--- src/rtl/kronos_lsu_if.sv ---
// Bundles the EX-side request channel, the core data bus, the writeback port and
// the misaligned flag. The LSU is the bus master; the surrounding core is the slave side.
interface kronos_lsu_if;
    logic        lsu_vld;
    logic        lsu_rdy;
    logic [31:0] lsu_addr;
    logic [31:0] lsu_wdata;
    logic [1:0]  lsu_size;
    logic        lsu_unsigned;
    logic        lsu_store;
    logic [4:0]  lsu_rd;

    logic [31:0] data_addr;
    logic [31:0] data_rd_data;
    logic [31:0] data_wr_data;
    logic [3:0]  data_mask;
    logic        data_wr_en;
    logic        data_req;
    logic        data_ack;

    logic [31:0] regwr_data;
    logic [4:0]  regwr_sel;
    logic        regwr_en;

    logic        misaligned;
    logic [31:0] misaligned_addr;

    modport master (
        input  lsu_vld, lsu_addr, lsu_wdata, lsu_size, lsu_unsigned, lsu_store, lsu_rd,
        input  data_rd_data, data_ack,
        output lsu_rdy,
        output data_addr, data_wr_data, data_mask, data_wr_en, data_req,
        output regwr_data, regwr_sel, regwr_en,
        output misaligned, misaligned_addr
    );

    modport slave (
        output lsu_vld, lsu_addr, lsu_wdata, lsu_size, lsu_unsigned, lsu_store, lsu_rd,
        output data_rd_data, data_ack,
        input  lsu_rdy,
        input  data_addr, data_wr_data, data_mask, data_wr_en, data_req,
        input  regwr_data, regwr_sel, regwr_en,
        input  misaligned, misaligned_addr
    );
endinterface

--- src/rtl/kronos_lsu.sv ---
// Load/store unit: one outstanding data-bus transaction, lane-aligned stores,
// sign/zero-extended loads and a misaligned-access flag instead of a bus op.
module kronos_lsu #(
    parameter bit ALIGN_CHECK = 1'b1
) (
    input logic          clk,
    input logic          rstz,
    kronos_lsu_if.master bus
);

    typedef enum logic [1:0] {IDLE, BUSY, WB} state_t;

    state_t      r_state;
    state_t      w_next;

    logic [1:0]  r_off;
    logic [1:0]  r_size;
    logic        r_unsigned;
    logic        r_store;
    logic [4:0]  r_rd;

    logic [31:0] r_data_addr;
    logic [31:0] r_data_wr_data;
    logic [3:0]  r_data_mask;
    logic        r_data_wr_en;
    logic        r_data_req;
    logic [31:0] r_regwr_data;
    logic [4:0]  r_regwr_sel;
    logic        r_regwr_en;
    logic        r_misaligned;
    logic [31:0] r_misaligned_addr;

    logic [1:0]  w_off;
    logic        w_is_half;
    logic        w_is_word;
    logic        w_accept;
    logic        w_misal;
    logic        w_ack;
    logic        w_rdy;
    logic [3:0]  w_mask;
    logic [31:0] w_wr_data;
    logic [7:0]  w_byte;
    logic [15:0] w_half;
    logic [31:0] w_load_data;

    assign w_off     = bus.lsu_addr[1:0];
    assign w_is_half = (bus.lsu_size == 2'b01);
    // Size 2'b11 is reserved and handled exactly like a word access.
    assign w_is_word = bus.lsu_size[1];
    assign w_accept  = bus.lsu_vld && w_rdy;
    assign w_misal   = ALIGN_CHECK && ((w_is_half && w_off[0]) || (w_is_word && (w_off != 2'b00)));
    assign w_ack     = (r_state == BUSY) && r_data_req && bus.data_ack;

    always_ff @(posedge clk or negedge rstz) begin
        if (!rstz) begin
            r_state <= IDLE;
        end else begin
            r_state <= w_next;
        end
    end

    always_comb begin
        w_next = r_state;
        case (r_state)
            IDLE: if (w_accept && !w_misal) w_next = BUSY;
            BUSY: if (w_ack) w_next = r_store ? IDLE : WB;
            WB:   w_next = IDLE;
            default: w_next = IDLE;
        endcase
    end

    always_comb begin
        w_rdy     = (r_state == IDLE);
        w_mask    = 4'b1111;
        w_wr_data = bus.lsu_wdata;
        if (!w_is_word) begin
            if (w_is_half) begin
                w_mask    = 4'b0011 << w_off;
                w_wr_data = {2{bus.lsu_wdata[15:0]}};
            end else begin
                w_mask    = 4'b0001 << w_off;
                w_wr_data = {4{bus.lsu_wdata[7:0]}};
            end
        end
        w_byte      = bus.data_rd_data[{r_off, 3'b000} +: 8];
        w_half      = bus.data_rd_data[{r_off[1], 4'b0000} +: 16];
        w_load_data = bus.data_rd_data;
        case (r_size)
            2'b00:   w_load_data = {{24{~r_unsigned & w_byte[7]}}, w_byte};
            2'b01:   w_load_data = {{16{~r_unsigned & w_half[15]}}, w_half};
            default: w_load_data = bus.data_rd_data;
        endcase
    end

    // Strobes (misaligned, regwr_en) default low so each lasts exactly one cycle.
    always_ff @(posedge clk or negedge rstz) begin
        if (!rstz) begin
            r_off             <= 2'b00;
            r_size            <= 2'b00;
            r_unsigned        <= 1'b0;
            r_store           <= 1'b0;
            r_rd              <= 5'd0;
            r_data_addr       <= 32'd0;
            r_data_wr_data    <= 32'd0;
            r_data_mask       <= 4'd0;
            r_data_wr_en      <= 1'b0;
            r_data_req        <= 1'b0;
            r_regwr_data      <= 32'd0;
            r_regwr_sel       <= 5'd0;
            r_regwr_en        <= 1'b0;
            r_misaligned      <= 1'b0;
            r_misaligned_addr <= 32'd0;
        end else begin
            r_misaligned <= 1'b0;
            r_regwr_en   <= 1'b0;
            if (w_accept) begin
                if (w_misal) begin
                    r_misaligned      <= 1'b1;
                    r_misaligned_addr <= bus.lsu_addr;
                end else begin
                    r_data_addr    <= {bus.lsu_addr[31:2], 2'b00};
                    r_data_mask    <= w_mask;
                    r_data_wr_data <= w_wr_data;
                    r_data_wr_en   <= bus.lsu_store;
                    r_data_req     <= 1'b1;
                    r_off          <= w_off;
                    r_size         <= bus.lsu_size;
                    r_unsigned     <= bus.lsu_unsigned;
                    r_store        <= bus.lsu_store;
                    r_rd           <= bus.lsu_rd;
                end
            end
            if (w_ack) begin
                r_data_req   <= 1'b0;
                r_data_wr_en <= 1'b0;
                r_data_mask  <= 4'd0;
                if (!r_store) begin
                    r_regwr_data <= w_load_data;
                    r_regwr_sel  <= r_rd;
                    r_regwr_en   <= (r_rd != 5'd0);
                end
            end
        end
    end

    assign bus.lsu_rdy         = w_rdy;
    assign bus.data_addr       = r_data_addr;
    assign bus.data_wr_data    = r_data_wr_data;
    assign bus.data_mask       = r_data_mask;
    assign bus.data_wr_en      = r_data_wr_en;
    assign bus.data_req        = r_data_req;
    assign bus.regwr_data      = r_regwr_data;
    assign bus.regwr_sel       = r_regwr_sel;
    assign bus.regwr_en        = r_regwr_en;
    assign bus.misaligned      = r_misaligned;
    assign bus.misaligned_addr = r_misaligned_addr;

endmodule

--- src/flat_wrapper.sv ---
// flat-port wrapper written by rule: the top's interface ports become plain ports
module kronos_lsu_flat 
#(
    parameter bit ALIGN_CHECK = 1'b1
)
  (clk, rstz, bus_lsu_vld, bus_lsu_addr, bus_lsu_wdata, bus_lsu_size, bus_lsu_unsigned, bus_lsu_store, bus_lsu_rd, bus_data_rd_data, bus_data_ack, bus_lsu_rdy, bus_data_addr, bus_data_wr_data, bus_data_mask, bus_data_wr_en, bus_data_req, bus_regwr_data, bus_regwr_sel, bus_regwr_en, bus_misaligned, bus_misaligned_addr);
  kronos_lsu_if bus_i ();
  input logic clk;
  input logic rstz;
  input wire logic [$bits(bus_i.lsu_vld)-1:0] bus_lsu_vld;
  input wire logic [$bits(bus_i.lsu_addr)-1:0] bus_lsu_addr;
  input wire logic [$bits(bus_i.lsu_wdata)-1:0] bus_lsu_wdata;
  input wire logic [$bits(bus_i.lsu_size)-1:0] bus_lsu_size;
  input wire logic [$bits(bus_i.lsu_unsigned)-1:0] bus_lsu_unsigned;
  input wire logic [$bits(bus_i.lsu_store)-1:0] bus_lsu_store;
  input wire logic [$bits(bus_i.lsu_rd)-1:0] bus_lsu_rd;
  input wire logic [$bits(bus_i.data_rd_data)-1:0] bus_data_rd_data;
  input wire logic [$bits(bus_i.data_ack)-1:0] bus_data_ack;
  output wire logic [$bits(bus_i.lsu_rdy)-1:0] bus_lsu_rdy;
  output wire logic [$bits(bus_i.data_addr)-1:0] bus_data_addr;
  output wire logic [$bits(bus_i.data_wr_data)-1:0] bus_data_wr_data;
  output wire logic [$bits(bus_i.data_mask)-1:0] bus_data_mask;
  output wire logic [$bits(bus_i.data_wr_en)-1:0] bus_data_wr_en;
  output wire logic [$bits(bus_i.data_req)-1:0] bus_data_req;
  output wire logic [$bits(bus_i.regwr_data)-1:0] bus_regwr_data;
  output wire logic [$bits(bus_i.regwr_sel)-1:0] bus_regwr_sel;
  output wire logic [$bits(bus_i.regwr_en)-1:0] bus_regwr_en;
  output wire logic [$bits(bus_i.misaligned)-1:0] bus_misaligned;
  output wire logic [$bits(bus_i.misaligned_addr)-1:0] bus_misaligned_addr;
  assign bus_i.lsu_vld = bus_lsu_vld;
  assign bus_i.lsu_addr = bus_lsu_addr;
  assign bus_i.lsu_wdata = bus_lsu_wdata;
  assign bus_i.lsu_size = bus_lsu_size;
  assign bus_i.lsu_unsigned = bus_lsu_unsigned;
  assign bus_i.lsu_store = bus_lsu_store;
  assign bus_i.lsu_rd = bus_lsu_rd;
  assign bus_i.data_rd_data = bus_data_rd_data;
  assign bus_i.data_ack = bus_data_ack;
  assign bus_lsu_rdy = bus_i.lsu_rdy;
  assign bus_data_addr = bus_i.data_addr;
  assign bus_data_wr_data = bus_i.data_wr_data;
  assign bus_data_mask = bus_i.data_mask;
  assign bus_data_wr_en = bus_i.data_wr_en;
  assign bus_data_req = bus_i.data_req;
  assign bus_regwr_data = bus_i.regwr_data;
  assign bus_regwr_sel = bus_i.regwr_sel;
  assign bus_regwr_en = bus_i.regwr_en;
  assign bus_misaligned = bus_i.misaligned;
  assign bus_misaligned_addr = bus_i.misaligned_addr;
  kronos_lsu #(.ALIGN_CHECK(ALIGN_CHECK)) u_core (.clk(clk), .rstz(rstz), .bus(bus_i));
endmodule
--- config.mk ---
export PLATFORM = asap7
export DESIGN_NAME = kronos_lsu_flat
export DESIGN_NICKNAME = d
export VERILOG_FILES = /design/src/rtl/kronos_lsu_if.sv /design/src/rtl/kronos_lsu.sv /design/src/flat_wrapper.sv
export SDC_FILE = /design/constraint.sdc
export NUM_CORES = 1
export LEC_CHECK = 0
export BUFFER_PORTS_ARGS = -buffer_cell BUFx4_ASAP7_75t_R
export CORE_MARGIN = 2.5
export CORE_UTILIZATION = 50
export CORNER = BC
export DETAILED_ROUTE_END_ITERATION = 7
export PLACE_DENSITY = 0.78
export SLEW_MARGIN = 20
export SYNTH_ARGS = -nofsm -noshare
export SYNTH_HDL_FRONTEND = slang
export SYNTH_SLANG_ARGS = --single-unit
--- constraint.sdc ---
# times in ps, capacitances in fF
create_clock -name clk -period 350 [get_ports clk]
set_input_delay 70 -clock clk [delete_from_list [all_inputs] [get_ports clk]]
set_output_delay 70 -clock clk [all_outputs]
set_load 0.5 [all_outputs]
* Yosys cells after proc, flatten, opt, wreduce, memory -nomap -nowiden
Index checks and enable logic that the tools add are counted. Widths: inputs -> output; s select.
Storage, ports and cells: logic and storage cells 71, output and inout bits 142, register bits after elaboration 152, bits of input ports 109
Cells by class: mux-type cells 22, eq/ne operators 6, reduce and logical (&&, ||, !) cells 18, shift operators 4, bitwise logic cells 5
Operators by type and width (count):
- $mux 32 | 2
- $pmux 32 s2 | 1
- $shiftx 32x6->16 | 1
- $shiftx 32x6->8 | 1
- $mux 4 | 5
- $mux 1 | 10
- $reduce_and 2->1 | 5
- $eq 2x1->1 const B | 3
- $logic_and 1x1->1 | 6
- $mux 2 | 3
- $reduce_bool 5->1 | 1
- $logic_not 2->1 | 2
- $ne 2x2->1 const B | 2
- $pmux 2 s2 | 1
- $reduce_bool 2->1 | 2
- $shl 1x2->4 const A | 1
- $shl 2x2->4 const A | 1
- $not 1->1 | 3
- $and 1x1->1 | 2
- $ne 2x1->1 const B | 1
- $logic_not 1->1 | 1
- $logic_or 1x1->1 | 1

* Longest topological paths before layout
Gate-level depths: netlist of the first run.
word-level depth 7, depth in mapped cells 9, gate-level depth less buffers 6

* Worst setup path before layout of the first run
OpenSTA, ideal clock, no wires.
path type input port to flip-flop, from input bus_lsu_size[1], to register u_core.r_data_wr_data[19], in the netlist u_core.bus.data_wr_data[19], cell stages on the path 7, path buffers 2, slack 134.4 ps, arrival time 200.8 ps, cells stage by stage BUFx2 > AOI21x1 > OR2x2 > AND2x4 > BUFx3 > AO21x1 > AO22x1
Between the ends: longest elaborated chain between the ends 5, elaborated cells on any way between the ends 7, classes of those cells 1 x eq/ne; 1 x mux; 1 x bitwise; 4 x reduce/logical
RTL lines:
- start: declaration | RTL line flat_wrapper.sv:13 | input wire logic [$bits(bus_i.lsu_size)-1:0] bus_lsu_size;
- $eq 2x1->1 | RTL line kronos_lsu.sv:47 | assign w_is_half = (bus.lsu_size == 2'b01);
- $logic_and 1x1->1 | RTL line kronos_lsu.sv:51 | assign w_misal = ALIGN_CHECK && ((w_is_half && w_off[0]) || (w_is_word && (w_off != 2'b00)));
- $logic_or 1x1->1 | RTL line kronos_lsu.sv:51
- $not 1->1 (no source line)
- $reduce_and 2->1 (no source line)
- end signal: assignment | RTL line kronos_lsu.sv:123 | r_data_wr_data <= w_wr_data;
- end: declaration | RTL line kronos_lsu.sv:23 | logic [31:0] r_data_wr_data;
Several ways; a longest one is shown, not always the timed one. A chain may end at the register's enable or synchronous reset.

* Worst setup path after layout of the first run
from register u_core.r_state[1], to register u_core.r_misaligned_addr[19], in the netlist u_core.bus.misaligned_addr[19]
Between the ends: longest elaborated chain between the ends 3
RTL lines:
- start: declaration | RTL line kronos_lsu.sv:13 | state_t r_state;
- start signal: assignment | RTL line kronos_lsu.sv:58 | r_state <= w_next;
- $logic_not 2->1 | RTL line kronos_lsu.sv:73 | w_rdy = (r_state == IDLE);
- $logic_and 1x1->1 | RTL line kronos_lsu.sv:50 | assign w_accept = bus.lsu_vld && w_rdy;
- $reduce_and 2->1 (no source line)
- end signal: assignment | RTL line kronos_lsu.sv:119 | r_misaligned_addr <= bus.lsu_addr;
- end: declaration | RTL line kronos_lsu.sv:31 | logic [31:0] r_misaligned_addr;
Every way passes these cells.

==> results list, run 1 <==
* Combined area of the multi-input logic cells: 38.26 um^2
- The number of global-route vias before repair came to 7373.
* HPWL Detailed: 2.219 mm
- The largest single stage delay on the critical path is 52 ps.
* Ys flop type: DFFASRHQNx1_ASAP7_75t_R
- Pin placement for this block handled 251 I/O pins.
- The longest clock path from root to sink contains 2 buffers.
- Setup repair after global routing missed its margin: false
- DR iter-0 viols: 192
- TritonCTS Sinks: 152
- Counting distinct cell types in the post-synthesis netlist gives 33.
- Wire length of the first global-routing pass: 4.249 mm
* Flops & latches, synth: 152
- Post-Syn Area: 106.2 um^2
* Count of buffers from port buffering: 248
* Cell Count, Final, Fillers Out: 1233
- By startpoint and endpoint, the worst setup path is classified as reg -> reg.
- The die is 19.58 um wide.
* Leakage power figure: 70.62 nW
- At the worst endpoint, the arrival time is 273 ps.
- Run status: finished clean
- Clock tree synthesis selected as its root buffer the cell BUFx4_ASAP7_75t_R.
* Fill cells: 1155
- After floorplanning, the core was divided into 53 placement rows.
* Biggest fanout along the worst timing path: 65
- STA classifies the critical path startpoint as a flop.
- The final critical path takes up 64.69% of the cycle.
- Cell family contributing the most delay on the critical path: compound AO/OA/AOI/OAI gates
- Total cell area at the placement stage: 138.4 um^2
- Library cell with the highest instance count after synthesis: DFFASRHQNx1_ASAP7_75t_R
- Number of detailed-routing iterations run before antenna repair: 4
* Largest area contributor in the netlist: DFFASRHQNx1_ASAP7_75t_R
- Across the VDD grid, the largest voltage drop is 8972 uV.
- Relative to the synthesized area, the layout overhead comes to 36.23%.
- Required time of the critical path: 397 ps
* Hold slack: 9.293 ps
- In the routed design, unresolved DRC markers number 0.
- Dividing the synthesized area by the synthesized cell count gives 0.1453 um^2.
- Timing would allow up to 4416 MHz.
* Overall routed net length: 2.861 mm
- Across the routed clock network, the largest skew measured is 3.557 ps.
- Crit path depth: 5
- The routed design could run at a clock period as short as 226.4 ps.
- The worst hold path belongs to the class in -> async.
- Avg Vias per Cell: 6.498
- Number of failing hold endpoints at the final stage: 0
- Starting utilization of the core area: 51.10%
- Hold-fix buffers at CTS: 0
- The core region is 207.9 um^2.
- The post-route netlist has 35.94% of its cells at a drive strength greater than 1.
- Global routing consumed, over all layers together, 8.838% of the routing resources.
* Inserted Diodes: 0
* Maxcap violations: 0
- Worst Reg-to-Reg Cells: 5
- Dividing total power by cell area gives a power density of 25140 nW/um^2.
- Number of instances in the placed design: 1201
* Critical-path cell list: AND3x1 > OA211x2 > BUFx6f > NOR2x1 > AO21x1
- Total CTS buffers: 17
* Total chip power: 3.638 mW
- Flip-flop and latch area: 57.62 um^2
- Once detail routing completed, the nets flagged for antenna violations numbered 0.
- The die is 19.58 um tall.
* Deepest level of the CTS H-tree: 4
- Clock latency at the later pin of the worst-skew pair: 62 ps
- Seq/Total Area, Yosys: 54.24%
* Count of warnings emitted by yosys: 1
* CP max-delay cell: DFFASRHQNx1_ASAP7_75t_R
- After synthesis, the most frequently instantiated cells are DFFASRHQNx1_ASAP7_75t_R (152), INVx1_ASAP7_75t_R (147), AO21x1_ASAP7_75t_R (114).
- Headroom to the max-slew limit came out at 22.03%.
- Synthesis produced 731 cells.
- Pins over their slew limit: 0
* Layout net count: 1223
- Detailed routing inserted a total of 8012 vias.
* TritonCTS clock tree: built
- Worst slew pin tran: 249.5 ps
* Final Wtd Congestion: 0.5622
* Final total negative setup slack: 0 ps
- Count of cells resized by post-cts repair: 0
- Critical path endpoint category: flop
- Share of flip-flops with an asynchronous set or reset after synthesis: 100.0%
* Average wire length per cell after detail routing: 2.320 um
- The finished cells cover 144.7 um^2.
- In the post-synthesis netlist, the biggest area contributors are DFFASRHQNx1_ASAP7_75t_R (54%), AO21x1_ASAP7_75t_R (9.4%), INVx1_ASAP7_75t_R (6.1%).
- Total congestion overflow: 0
- Setup violations remaining at the end of the flow were counted as 0.
- Together, buffers and inverters on the worst path number 1.
- Entering global routing, the biggest net connects 74 pins.
- Die Area: 383.2 um^2
- Post-CTS timing repair inserted 0 buffers for setup.
- Clock transition at the register clock pins on the worst setup and hold paths after CTS: 14 ps
- Top cell type's share of synthesized area: 54.24%
[sequential cells by signal, indices dropped and copies added (netlist names)]
signal                      flops
u_core.bus.data_wr_en           1
u_core.bus.regwr_data          32
u_core.bus.data_req             1
u_core.r_rd                     5
u_core.r_unsigned               1
u_core.r_store                  1
u_core.r_size                   2
u_core.bus.misaligned           1
u_core.bus.misaligned_addr     32
u_core.bus.data_addr           30
u_core.r_state                  2
u_core.bus.data_wr_data        32
u_core.bus.data_mask            4
u_core.r_off                    2
u_core.bus.regwr_en             1
u_core.bus.regwr_sel            5
[cells in the final DEF, fill, tap and decap left out]
cell / Yosys / layout
OA211x2_ASAP7_75t_R: 9 / 9
BUFx8_ASAP7_75t_R: 0 / 1
AO222x2_ASAP7_75t_R: 7 / 7
INVx3_ASAP7_75t_R: 2 / 3
BUFx4_ASAP7_75t_R: 0 / 249
INVx5_ASAP7_75t_R: 0 / 3
AND4x1_ASAP7_75t_R: 1 / 1
OA21x2_ASAP7_75t_R: 19 / 19
AND2x2_ASAP7_75t_R: 69 / 69
AOI21x1_ASAP7_75t_R: 9 / 9
AO221x1_ASAP7_75t_R: 20 / 20
AOI211x1_ASAP7_75t_R: 1 / 1
AO22x1_ASAP7_75t_R: 2 / 2
INVx2_ASAP7_75t_R: 2 / 2
OR2x2_ASAP7_75t_R: 6 / 6
NOR2x1_ASAP7_75t_R: 43 / 43
BUFx10_ASAP7_75t_R: 0 / 16
CKINVDCx6p67_ASAP7_75t_R: 0 / 1
OR4x1_ASAP7_75t_R: 1 / 1
AOI22x1_ASAP7_75t_R: 26 / 26
AND2x4_ASAP7_75t_R: 2 / 2
AO32x1_ASAP7_75t_R: 5 / 5
AND5x1_ASAP7_75t_R: 1 / 1
BUFx12_ASAP7_75t_R: 0 / 2
NAND2x1_ASAP7_75t_R: 33 / 33
OAI21x1_ASAP7_75t_R: 1 / 1
INVx1_ASAP7_75t_R: 147 / 147
INVx4_ASAP7_75t_R: 0 / 3
BUFx3_ASAP7_75t_R: 6 / 5
TIELOx1_ASAP7_75t_R: 1 / 2
BUFx6f_ASAP7_75t_R: 1 / 2
AO21x1_ASAP7_75t_R: 114 / 114
AND3x1_ASAP7_75t_R: 12 / 12
NAND2x2_ASAP7_75t_R: 1 / 1
CKINVDCx5p33_ASAP7_75t_R: 0 / 4
XNOR2x2_ASAP7_75t_R: 1 / 1
TIEHIx1_ASAP7_75t_R: 1 / 152
DFFASRHQNx1_ASAP7_75t_R: 152 / 152
[routing by layer]
metal	vias up	GRT usage (%)	wire (um)
M1	2961	-	-
M2	4312	17.41	958
M3	589	15.98	1246
M4	146	6.243	426
M5	4	4.349	229
M6	0	0	0
M7	-	0	0
[area by class of cell]
class / count / area share [%]
tie: 154 / 4.654
multi-input combinational: 383 / 26.44
clock inverter: 12 / 1.572
inverter: 151 / 4.624
tap: 106 / 2.136
timing repair buffer: 255 / 17.99
clock buffer: 20 / 2.771
sequential: 152 / 39.81
[through the flow]
stage / worst slack (ps) / utilization [%]
4_1_cts: 124.0 / 69.62
3_3_place_gp: 103.8 / 66.60
6_report: 123.6 / 69.62
5_1_grt: 119.9 / 69.62
2_1_floorplan: 134.4 / -
3_5_place_dp: 102.3 / 66.60
[kinds of logic after synthesis]
family / share of synthesized area (%)
compound gates: 21.73
buf+inv: 9.662
simple gates: 14.14
flops: 54.24
other cells: 0.08235
xor+xnor: 0.1510
[path summary, 6_finish.rpt]
kind | start | slack, ps | end
max in group asynchronous | rstz | 190 | u_core.bus.data_wr_data[18]
setup reg to reg | u_core.r_state[1] | 124 | u_core.bus.misaligned_addr[19]
hold / removal | rstz | 9 | u_core.bus.data_addr[21]
min in group clk | bus_lsu_addr[21] | 24 | u_core.bus.misaligned_addr[21]
setup / recovery | u_core.r_state[1] | 124 | u_core.bus.misaligned_addr[19]
hold reg to reg | u_core.bus.regwr_data[21] | 38 | u_core.bus.regwr_data[21]
[worst register-to-register path, stage by stage, from the launching register on]
cell                     delay, ps
DFFASRHQNx1_ASAP7_75t_R         52
AND3x1_ASAP7_75t_R              36
OA211x2_ASAP7_75t_R             41
BUFx6f_ASAP7_75t_R              29
NOR2x1_ASAP7_75t_R              40
AO21x1_ASAP7_75t_R              15
[where the power goes]
group | leakage (nW) | internal, mW | switching (mW)
Combinational | 48.3 | 1.02 | 0.665
Clock | 4.80 | 0.347 | 0.292
Sequential | 17.5 | 1.12 | 0.196
No activity file was read; power rests on OpenSTA's default activity.
==> run 2, diff against run 1 <==
--- a/config.mk
+++ b/config.mk
@@ -5,12 +5,13 @@
 export SDC_FILE = /design/constraint.sdc
 export NUM_CORES = 1
 export LEC_CHECK = 0
+export ABC_AREA = 1
 export BUFFER_PORTS_ARGS = -buffer_cell BUFx4_ASAP7_75t_R
 export CORE_MARGIN = 2.5
 export CORE_UTILIZATION = 50
 export CORNER = BC
 export DETAILED_ROUTE_END_ITERATION = 7
-export PLACE_DENSITY = 0.78
+export PLACE_DENSITY = 0.77
 export SLEW_MARGIN = 20
 export SYNTH_ARGS = -nofsm -noshare
 export SYNTH_HDL_FRONTEND = slang
==> constraint.sdc (replaced) <==
# times in ps, capacitances in fF
create_clock -name clk -period 240 [get_ports clk]
set_input_delay 48 -clock clk [delete_from_list [all_inputs] [get_ports clk]]
set_output_delay 48 -clock clk [all_outputs]
set_load 0.5 [all_outputs]
==> run 2 against run 1 <==
Net effect:
- the run now ends with hold timing, setup timing unresolved
- maximum frequency fell by 18%
- sequential share of layout area fell by 3.5 points
- critical path depth did not move
- combinational power rose by 57%
- clock skew rose by 0.76 ps
- non-clock buffer count rose by 14
- synthesized area rose by 10%
- largest cell class unchanged
- critical endpoint is now u_core.bus.data_wr_data[5]
- first-iteration DRC count rose by 11%
- die area rose by 7.6%
- cell count rose by 13%
- setup slack got worse by 160 ps
- synthesized cell count rose by 19%
==> results list, run 2 <==
* Run status: finished with violations
- Violations in the final reports: hold timing, setup timing
* Min setup slack post-route: -35.31 ps
- At the end of the flow, the number of nets in the layout was 1378.
- Worst slew pin tran: 245.8 ps
- Final min period: 275.3 ps
* Overall Global Routing Usage: 8.611%
- After detailed routing, the M4 layer carries 447 um of wire.
* Cell family contributing the most delay on the critical path: simple AND/OR/NAND/NOR gates
- STA puts the critical path data required time at 288 ps.
* Highest attainable clock frequency: 3632 MHz
- Die Area: 412.5 um^2
- Root Buffer: BUFx4_ASAP7_75t_R
- Clk buf depth: 2
- Counting the fill cells in the layout gives 1253.
- In the final timing run, aggregate negative setup slack is -527.9 ps.
* Seq/Total Area, Yosys: 49.17%
* Adder-Cell Fraction of Synth Area: 0%
- Setup slack on the worst flop-to-flop path: -35 ps
- Number of detailed-routing iterations run before antenna repair: 4
- Counting every sink on the clock net gives 152.
- The endpoint identified for the worst register-to-register timing path is u_core.bus.data_wr_data[5].
- Vertical die dimension: 20.31 um
- Port buffering added 248 buffers.
* Max-Slew Margin vs Limit: 23.20%
- Most frequent standard cell in the layout excluding fill and tap cells: BUFx4_ASAP7_75t_R
- The library cells used most frequently in the layout, excluding fill and tap cells, are BUFx4_ASAP7_75t_R (249), INVx1_ASAP7_75t_R (202), DFFASRHQNx1_ASAP7_75t_R (152), TIEHIx1_ASAP7_75t_R (152), NAND2x1_ASAP7_75t_R (107).
* Starting utilization of the core area: 51.82%
- Share of the cycle needed by the critical path after routing: 114.7%
* Area overhead of the layout relative to synthesis: 35.38%
* Most frequent cells after synthesis: INVx1_ASAP7_75t_R (202), DFFASRHQNx1_ASAP7_75t_R (152), NAND2x1_ASAP7_75t_R (109)
* Total number of placement rows: 55
* Synth cell types: 26
* Post-Syn Area: 117.2 um^2
* Average wire length per cell after detail routing: 2.115 um
- Combined area of the multi-input logic cells: 46.74 um^2
- Combinational family with the most area after synthesis: compound AO/OA/AOI/OAI gates
- P per Cell Area: 34200 nW/um^2
- TritonCTS clock tree: built
- For this run, the number of Yosys warnings is 1.
* Number of buffers inserted to repair setup after CTS: 0
- Using the TritonRoute via totals, the vias-per-cell ratio works out to 6.127.
- A synthesized cell averages 0.1342 um^2.
- Maximum cell stage delay along the critical path: 49 ps
- Wire length of the first global-routing pass: 4.481 mm
- Share of flip-flops with an asynchronous set or reset after synthesis: 100.0%
* Arrival time at the worst endpoint: 323 ps
* Clock latency at the later pin of the worst-skew pair: 63 ps
- Total chip power: 5.427 mW
* Final setup violation count: 27
* Critical path launch point type: flop
* Flip-flop and latch area: 57.62 um^2
- Setup repair after global routing missed its margin: false
* Library cell with the highest instance count after synthesis: INVx1_ASAP7_75t_R
- Total number of vias: 8529
* Simple logic cell fraction of the synthesized area: 17.50%
- The tool flagged a number of max-cap violations equal to 0.
* Width of the die: 20.31 um
- Largest voltage drop on the vdd net: 9462 uV
- Hold WC Path Type: in -> async
- DRC violations left: 0
- Total M3 wirelength after detailed routing: 1.291 mm
- Among all flip-flop cells after synthesis, the most frequent one is DFFASRHQNx1_ASAP7_75t_R.
* Compound-Gate Fraction of Synth Area: 22.28%
- Largest area contributor in the netlist: DFFASRHQNx1_ASAP7_75t_R
* Area share of xor/xnor cells in the synthesized design: 0%
- The routed design has 2.944 mm of wire.
- Post-place setup slack: 17.52 ps
* Dominant cells by area after synthesis: DFFASRHQNx1_ASAP7_75t_R (49%), NAND2x1_ASAP7_75t_R (8.1%), INVx1_ASAP7_75t_R (7.5%)
- The total count of max-transition violations in the final report came to 0.
- Between clock sinks in the finished design, the worst skew comes to 4.320 ps.
- After clock tree synthesis, the repair step resized 0 gates.
* Total congestion overflow: 0
- Traced cell by cell, the critical path runs through AND3x1 > OAI21x1 > BUFx24 > NAND2x1 > OA21x2.
- CP max-delay cell: DFFASRHQNx1_ASAP7_75t_R
* Hold-fix buffers at CTS: 0
* Crit Path Class: reg -> reg
* Worst Reg-to-Reg Cells: 5
- Combined buffer and inverter count along the critical path: 1
* Post-Synthesis Cells: 873
- Entering global routing, the biggest net connects 83 pins.
- In the final routing, the length of wire on M2 measures 993 um.
- In this run the biggest area consumer among cell types represents 49.17% of the synthesized area.
- Hold timing on the final database bottoms out at a slack of -1.936 ps.
- The worst register-to-register path begins at u_core.r_state[1].
- Deepest level of the CTS H-tree: 4
* Flops & latches, synth: 152
- The region available for standard cell placement spans 226.1 um^2.
- The congestion estimate from routability-driven global placement came to 0.5461.
* Via count of the first global-routing pass: 8163
- Summed over all cells, the static leakage comes to 77.40 nW.
* Biggest fanout along the worst timing path: 82
- Final antenna-violating net count: 0
- For this block, the initial DRC count from the detailed router was 213.
- Clock-pin slew was measured on the worst setup and hold paths at 14 ps.
* HPWL Detailed: 2.336 mm
* Critical path endpoint category: flop
* Count of boundary I/O pins: 251
- Inserted Diodes: 0
* Total CTS buffers: 17
* Number of failing hold endpoints at the final stage: 1
- The post-route netlist has 30.50% of its cells at a drive strength greater than 1.
-- run 2: changes by cell type in the layout (fill, tap and decap cells not counted), moves of 7 or more --
| cell | previous run | this run |
|---|---|---|
| OAI21x1_ASAP7_75t_R | 1 | 60 |
| NAND2x1_ASAP7_75t_R | 33 | 107 |
| AO21x1_ASAP7_75t_R | 114 | 70 |
| NOR2x1_ASAP7_75t_R | 43 | 59 |
| INVx1_ASAP7_75t_R | 147 | 202 |
| AO222x2_ASAP7_75t_R | 7 | 0 |
| AO221x1_ASAP7_75t_R | 20 | 0 |
| AOI21x1_ASAP7_75t_R | 9 | 54 |
| AND2x2_ASAP7_75t_R | 69 | 54 |
| AOI22x1_ASAP7_75t_R | 26 | 16 |
| AND3x1_ASAP7_75t_R | 12 | 4 |
| OA211x2_ASAP7_75t_R | 9 | 0 |
| BUFx3_ASAP7_75t_R | 5 | 13 |
-- run 2: cell families after synthesis --
family                 Yosys count
AND/OR/NAND/NOR                232
other                            2
AO/OA/AOI/OAI                  236
buffers and inverters          251
flip-flops                     152
-- run 2: final cells by class --
class	count	area share [%]
Sequential cell	152	36.32
Clock inverter	15	2.270
Tie cell	154	4.246
Multi-Input combinational cell	468	29.46
Inverter	207	5.789
Clock buffer	17	2.123
Timing Repair Buffer	269	17.77
Tap cell	110	2.022
-- run 2: worst max-delay path by stage --
| stage | start | end | slack [ps] | depth (start not counted) |
|---|---|---|---|---|
| 2_1_floorplan | bus_lsu_size[0] | u_core.r_rd[3] | 44 | 8 |
| 3_3_place_gp | bus_lsu_size[0] | u_core.bus.data_wr_en | 22 | 7 |
| 3_5_place_dp | bus_lsu_size[0] | u_core.bus.data_mask[2] | 18 | 7 |
| 4_1_cts | u_core.r_state[1] | u_core.bus.data_mask[2] | 36 | 5 |
| 5_1_grt | u_core.r_state[1] | u_core.bus.data_mask[2] | 20 | 5 |
| 6_report | u_core.r_state[1] | u_core.bus.data_wr_data[5] | -35 | 5 |
-- run 2: routing by layer --
metal / track usage [%] / vias to the layer above / share of wire [%]
M1: - / 3286 / -
M6: 0 / 0 / 0
M2: 16.97 / 4544 / 34
M7: 0 / - / 0
M4: 6.035 / 156 / 15
M5: 3.886 / 0 / 7.2
M3: 15.83 / 543 / 44
-- run 2: report_power, final --
part	switching (mW)	internal (mW)	total (mW)	leakage, nW
Sequential	0.228	1.64	1.87	17.7
Clock	0.467	0.452	0.919	4.69
Combinational	1.22	1.41	2.64	55.0
Total	1.92	3.51	5.43	77.4
-- run 2: metrics by stage --
step / utilization [%] / hold slack [ps] / instance area [um^2] / std cells
2_1_floorplan: - / 31.10 / 123.8 / 1025
3_3_place_gp: 67.08 / 38.20 / 151.7 / 1360
3_5_place_dp: 67.08 / 37.87 / 151.7 / 1360
4_1_cts: 70.16 / 1.296 / 158.7 / 1392
5_1_grt: 70.16 / 0.001887 / 158.7 / 1392
6_report: 70.16 / -1.936 / 158.7 / 1392
-- run 2: worst reg2reg max path, delay by kind of cell, from the launching register on --
family,cells,stage delay (ps)
simple gates,2,139
flops,1,49
compound gates,2,44
buf+inv,1,29
==> run 3, diff against run 2 <==
--- a/config.mk
+++ b/config.mk
@@ -6,12 +6,13 @@
 export NUM_CORES = 1
 export LEC_CHECK = 0
 export ABC_AREA = 1
-export BUFFER_PORTS_ARGS = -buffer_cell BUFx4_ASAP7_75t_R
 export CORE_MARGIN = 2.5
 export CORE_UTILIZATION = 50
 export CORNER = BC
 export DETAILED_ROUTE_END_ITERATION = 7
-export PLACE_DENSITY = 0.77
+export DONT_BUFFER_PORTS = 1
+export PLACE_DENSITY = 0.68
+export REMOVE_ABC_BUFFERS = 1
 export SLEW_MARGIN = 20
 export SYNTH_ARGS = -nofsm -noshare
 export SYNTH_HDL_FRONTEND = slang
==> run 3 against run 2 <==
Net effect:
- critical path depth grew 1
- global-route usage is 0.23 points lower
- critical path type unchanged
- clock skew decreased by 0.14 ps
- the flow now finishes without violations
- largest power group unchanged
==> results list, run 3 (synthesized netlist as in run 2, its figures left out) <==
* Flip-flop and latch area: 57.62 um^2
- Overall Global Routing Usage: 8.381%
- The total count of max-transition violations in the final report is 0.
- Final setup violation count: 0
* Arrival time at the worst endpoint: 277 ps
- Average wire length per cell after detail routing: 2.234 um
- Number of detailed-routing iterations run before antenna repair: 2
* Width of the die: 20.31 um
- Setup slack on the worst reg-to-reg path comes out at 10 ps.
- Via count of the first global-routing pass: 7659
- Once detail routing completed, the nets flagged for antenna violations numbered 0.
* CORE AREA: 226.1 um^2
- Biggest fanout along the worst timing path: 49
* Switching power share of the total: 38.13%
- The net count of the finished layout is 1301.
- Summed over all nets, the switching power comes to 1.802 mW.
- At the end of the flow the core is filled with cells to 64.49%.
- Vertical die dimension: 20.31 um
- Most frequent standard cell in the layout excluding fill and tap cells: INVx1_ASAP7_75t_R
- Entering global routing, the biggest net connects 153 pins.
* Count of buffers from port buffering: 0
- Inserted Diodes: 0
- After clock tree synthesis, the clock-pin slew on the worst setup and hold paths is 16 ps.
- Summed over all layers, the routed wires come to 2.938 mm.
- After global routing the overflow that remains totals 0.
* Area overhead of the layout relative to synthesis: 24.43%
- The run finished with clean final reports.
* Highest attainable clock frequency: 4349 MHz
- Clock tree synthesis selected as its root buffer the cell BUFx4_ASAP7_75t_R.
- Cell Count, Final, Fillers Out: 1315
- Combined area of the multi-input logic cells: 47.15 um^2
* Proportion of power drawn by flip-flops and latches: 39.9%
- Critical path launch point type: flop
- CTS saw 152 sinks.
- Avg Vias per Cell: 6.337
* Clk buf depth: 2
- Crit Path Class: reg -> reg
- Max-Slew Margin vs Limit: 2.278%
* Worst r2r src: u_core.r_state[1]
- The die covers 412.5 um^2.
- Total number of vias: 8333
* TritonCTS clock tree: built
- Share of final-layout standard cells stronger than drive strength 1: 26.56%
- In this run the core area contains 55 standard-cell rows.
* Number of instances in the placed design: 1107
- In this run the critical register-to-register path is captured at u_core.r_rd[2].
* Clock skew: 4.177 ps
- The worst path uses 95.81% of the clock period.
- Total chip power: 4.725 mW
- TritonCTS created 17 clock buffers.
- The path class of the tightest hold or removal check is in -> async.
- After filler insertion, the fill cell instance count of the layout stands at 1229.
- Required time of the critical path: 287 ps
- Combinational group share of total power: 40.8%
- HPWL Detailed: 2.099 mm
- The analysis attributes to cell leakage a power of 66.63 nW.
- Number of failing hold endpoints at the final stage: 0
- Once the floorplan was initialized, standard cells occupied 51.82% of the core.
* Deepest level of the CTS H-tree: 4
- IR analysis of the VDD net gives a maximum drop of 8856 uV.
- The congestion estimate from routability-driven global placement came to 0.5442.
- Wire length of the first global-routing pass: 4.328 mm
- Across the run, the number of max-cap violations was 0.
* DR iter-0 viols: 149
* DRC violations left: 0
* Cell internal power dissipation: 2.923 mW
- Worst Reg-to-Reg Cells: 6
- The library cells used most frequently in the layout, excluding fill and tap cells, are INVx1_ASAP7_75t_R (202), BUFx2_ASAP7_75t_R (172), DFFASRHQNx1_ASAP7_75t_R (152), TIEHIx1_ASAP7_75t_R (152), NAND2x1_ASAP7_75t_R (102).
* Worst slew pin tran: 312.7 ps
* P per Cell Area: 32400 nW/um^2
* Final min period: 229.9 ps
- Setup repair after global routing left no endpoint under its margin.
- The clock network accounts for 19.3% of the total power.
* Count of boundary I/O pins: 251
- The clock reaches the later pin of the worst-skew pair after 62 ps.
* Critical path endpoint category: flop
## run 3: power by group through the flow
stage / combinational, mW / clock (mW) / sequential (mW)
detailed placement: 1.79 / 0 / 1.90
finish: 1.93 / 0.911 / 1.88
global placement: 1.78 / 0 / 1.89
floorplan: 1.65 / 0 / 1.89
global route: 2.06 / 0.953 / 1.91
CTS: 1.93 / 0.921 / 1.88
## run 3: critical path, stage by stage, from the launching register on
cell and delay (ps):
DFFASRHQNx1_ASAP7_75t_R 47, AND3x4_ASAP7_75t_R 25, OAI21x1_ASAP7_75t_R 14, BUFx24_ASAP7_75t_R 24, NAND2x2_ASAP7_75t_R 27, OA21x2_ASAP7_75t_R 19, BUFx2_ASAP7_75t_R 13
## run 3: layout make-up
type,count,share of cell area [%]
clock inverters,14,2.190
tie cells,154,4.619
repair buffers,192,10.42
well taps,110,2.200
clock buffers,18,2.430
inverters,207,6.299
flip-flops and latches,152,39.51
multi-input cells,468,32.33
## run 3: how the worst max path moves through the flow
stage | start | to
floorplan | bus_lsu_size[1] | u_core.bus.data_mask[0]
global placement | u_core.r_off[1] | u_core.bus.regwr_data[24]
detailed placement | u_core.r_off[1] | u_core.bus.regwr_data[25]
CTS | u_core.r_off[1] | u_core.bus.regwr_data[28]
global route | u_core.r_state[1] | u_core.r_rd[2]
finish | u_core.r_state[1] | u_core.r_rd[2]
## run 3: layer usage
layer	vias up	GRT usage (%)	wire, um
M7	-	0	0
M6	0	0	0
M1	3132	-	-
M2	4411	17.00	949
M4	155	5.224	458
M3	633	15.62	1316
M5	2	3.606	213
## run 3: metrics by stage
| stage | area [um^2] | hold slack, ps | TNS (ps) | setup WS, ps |
|---|---|---|---|---|
| after floorplan | 120.2 | 31.10 | -28179 | -327.9 |
| after global placement | 125.5 | 37.67 | 0 | 30.60 |
| after detailed placement | 125.5 | 37.75 | 0 | 29.19 |
| after CTS | 144.2 | 0.1525 | 0 | 26.87 |
| after global routing | 145.8 | 0.2579 | 0 | 10.65 |
| final | 145.8 | 2.634 | 0 | 10.05 |
## run 3: what timing repair did
item | in CTS | in global routing
setup endpoints to repair | 0 | 9
hold buffers | 163 | 10
endpoints found under the hold margin | 274 | 11
setup buffers | 0 | 2
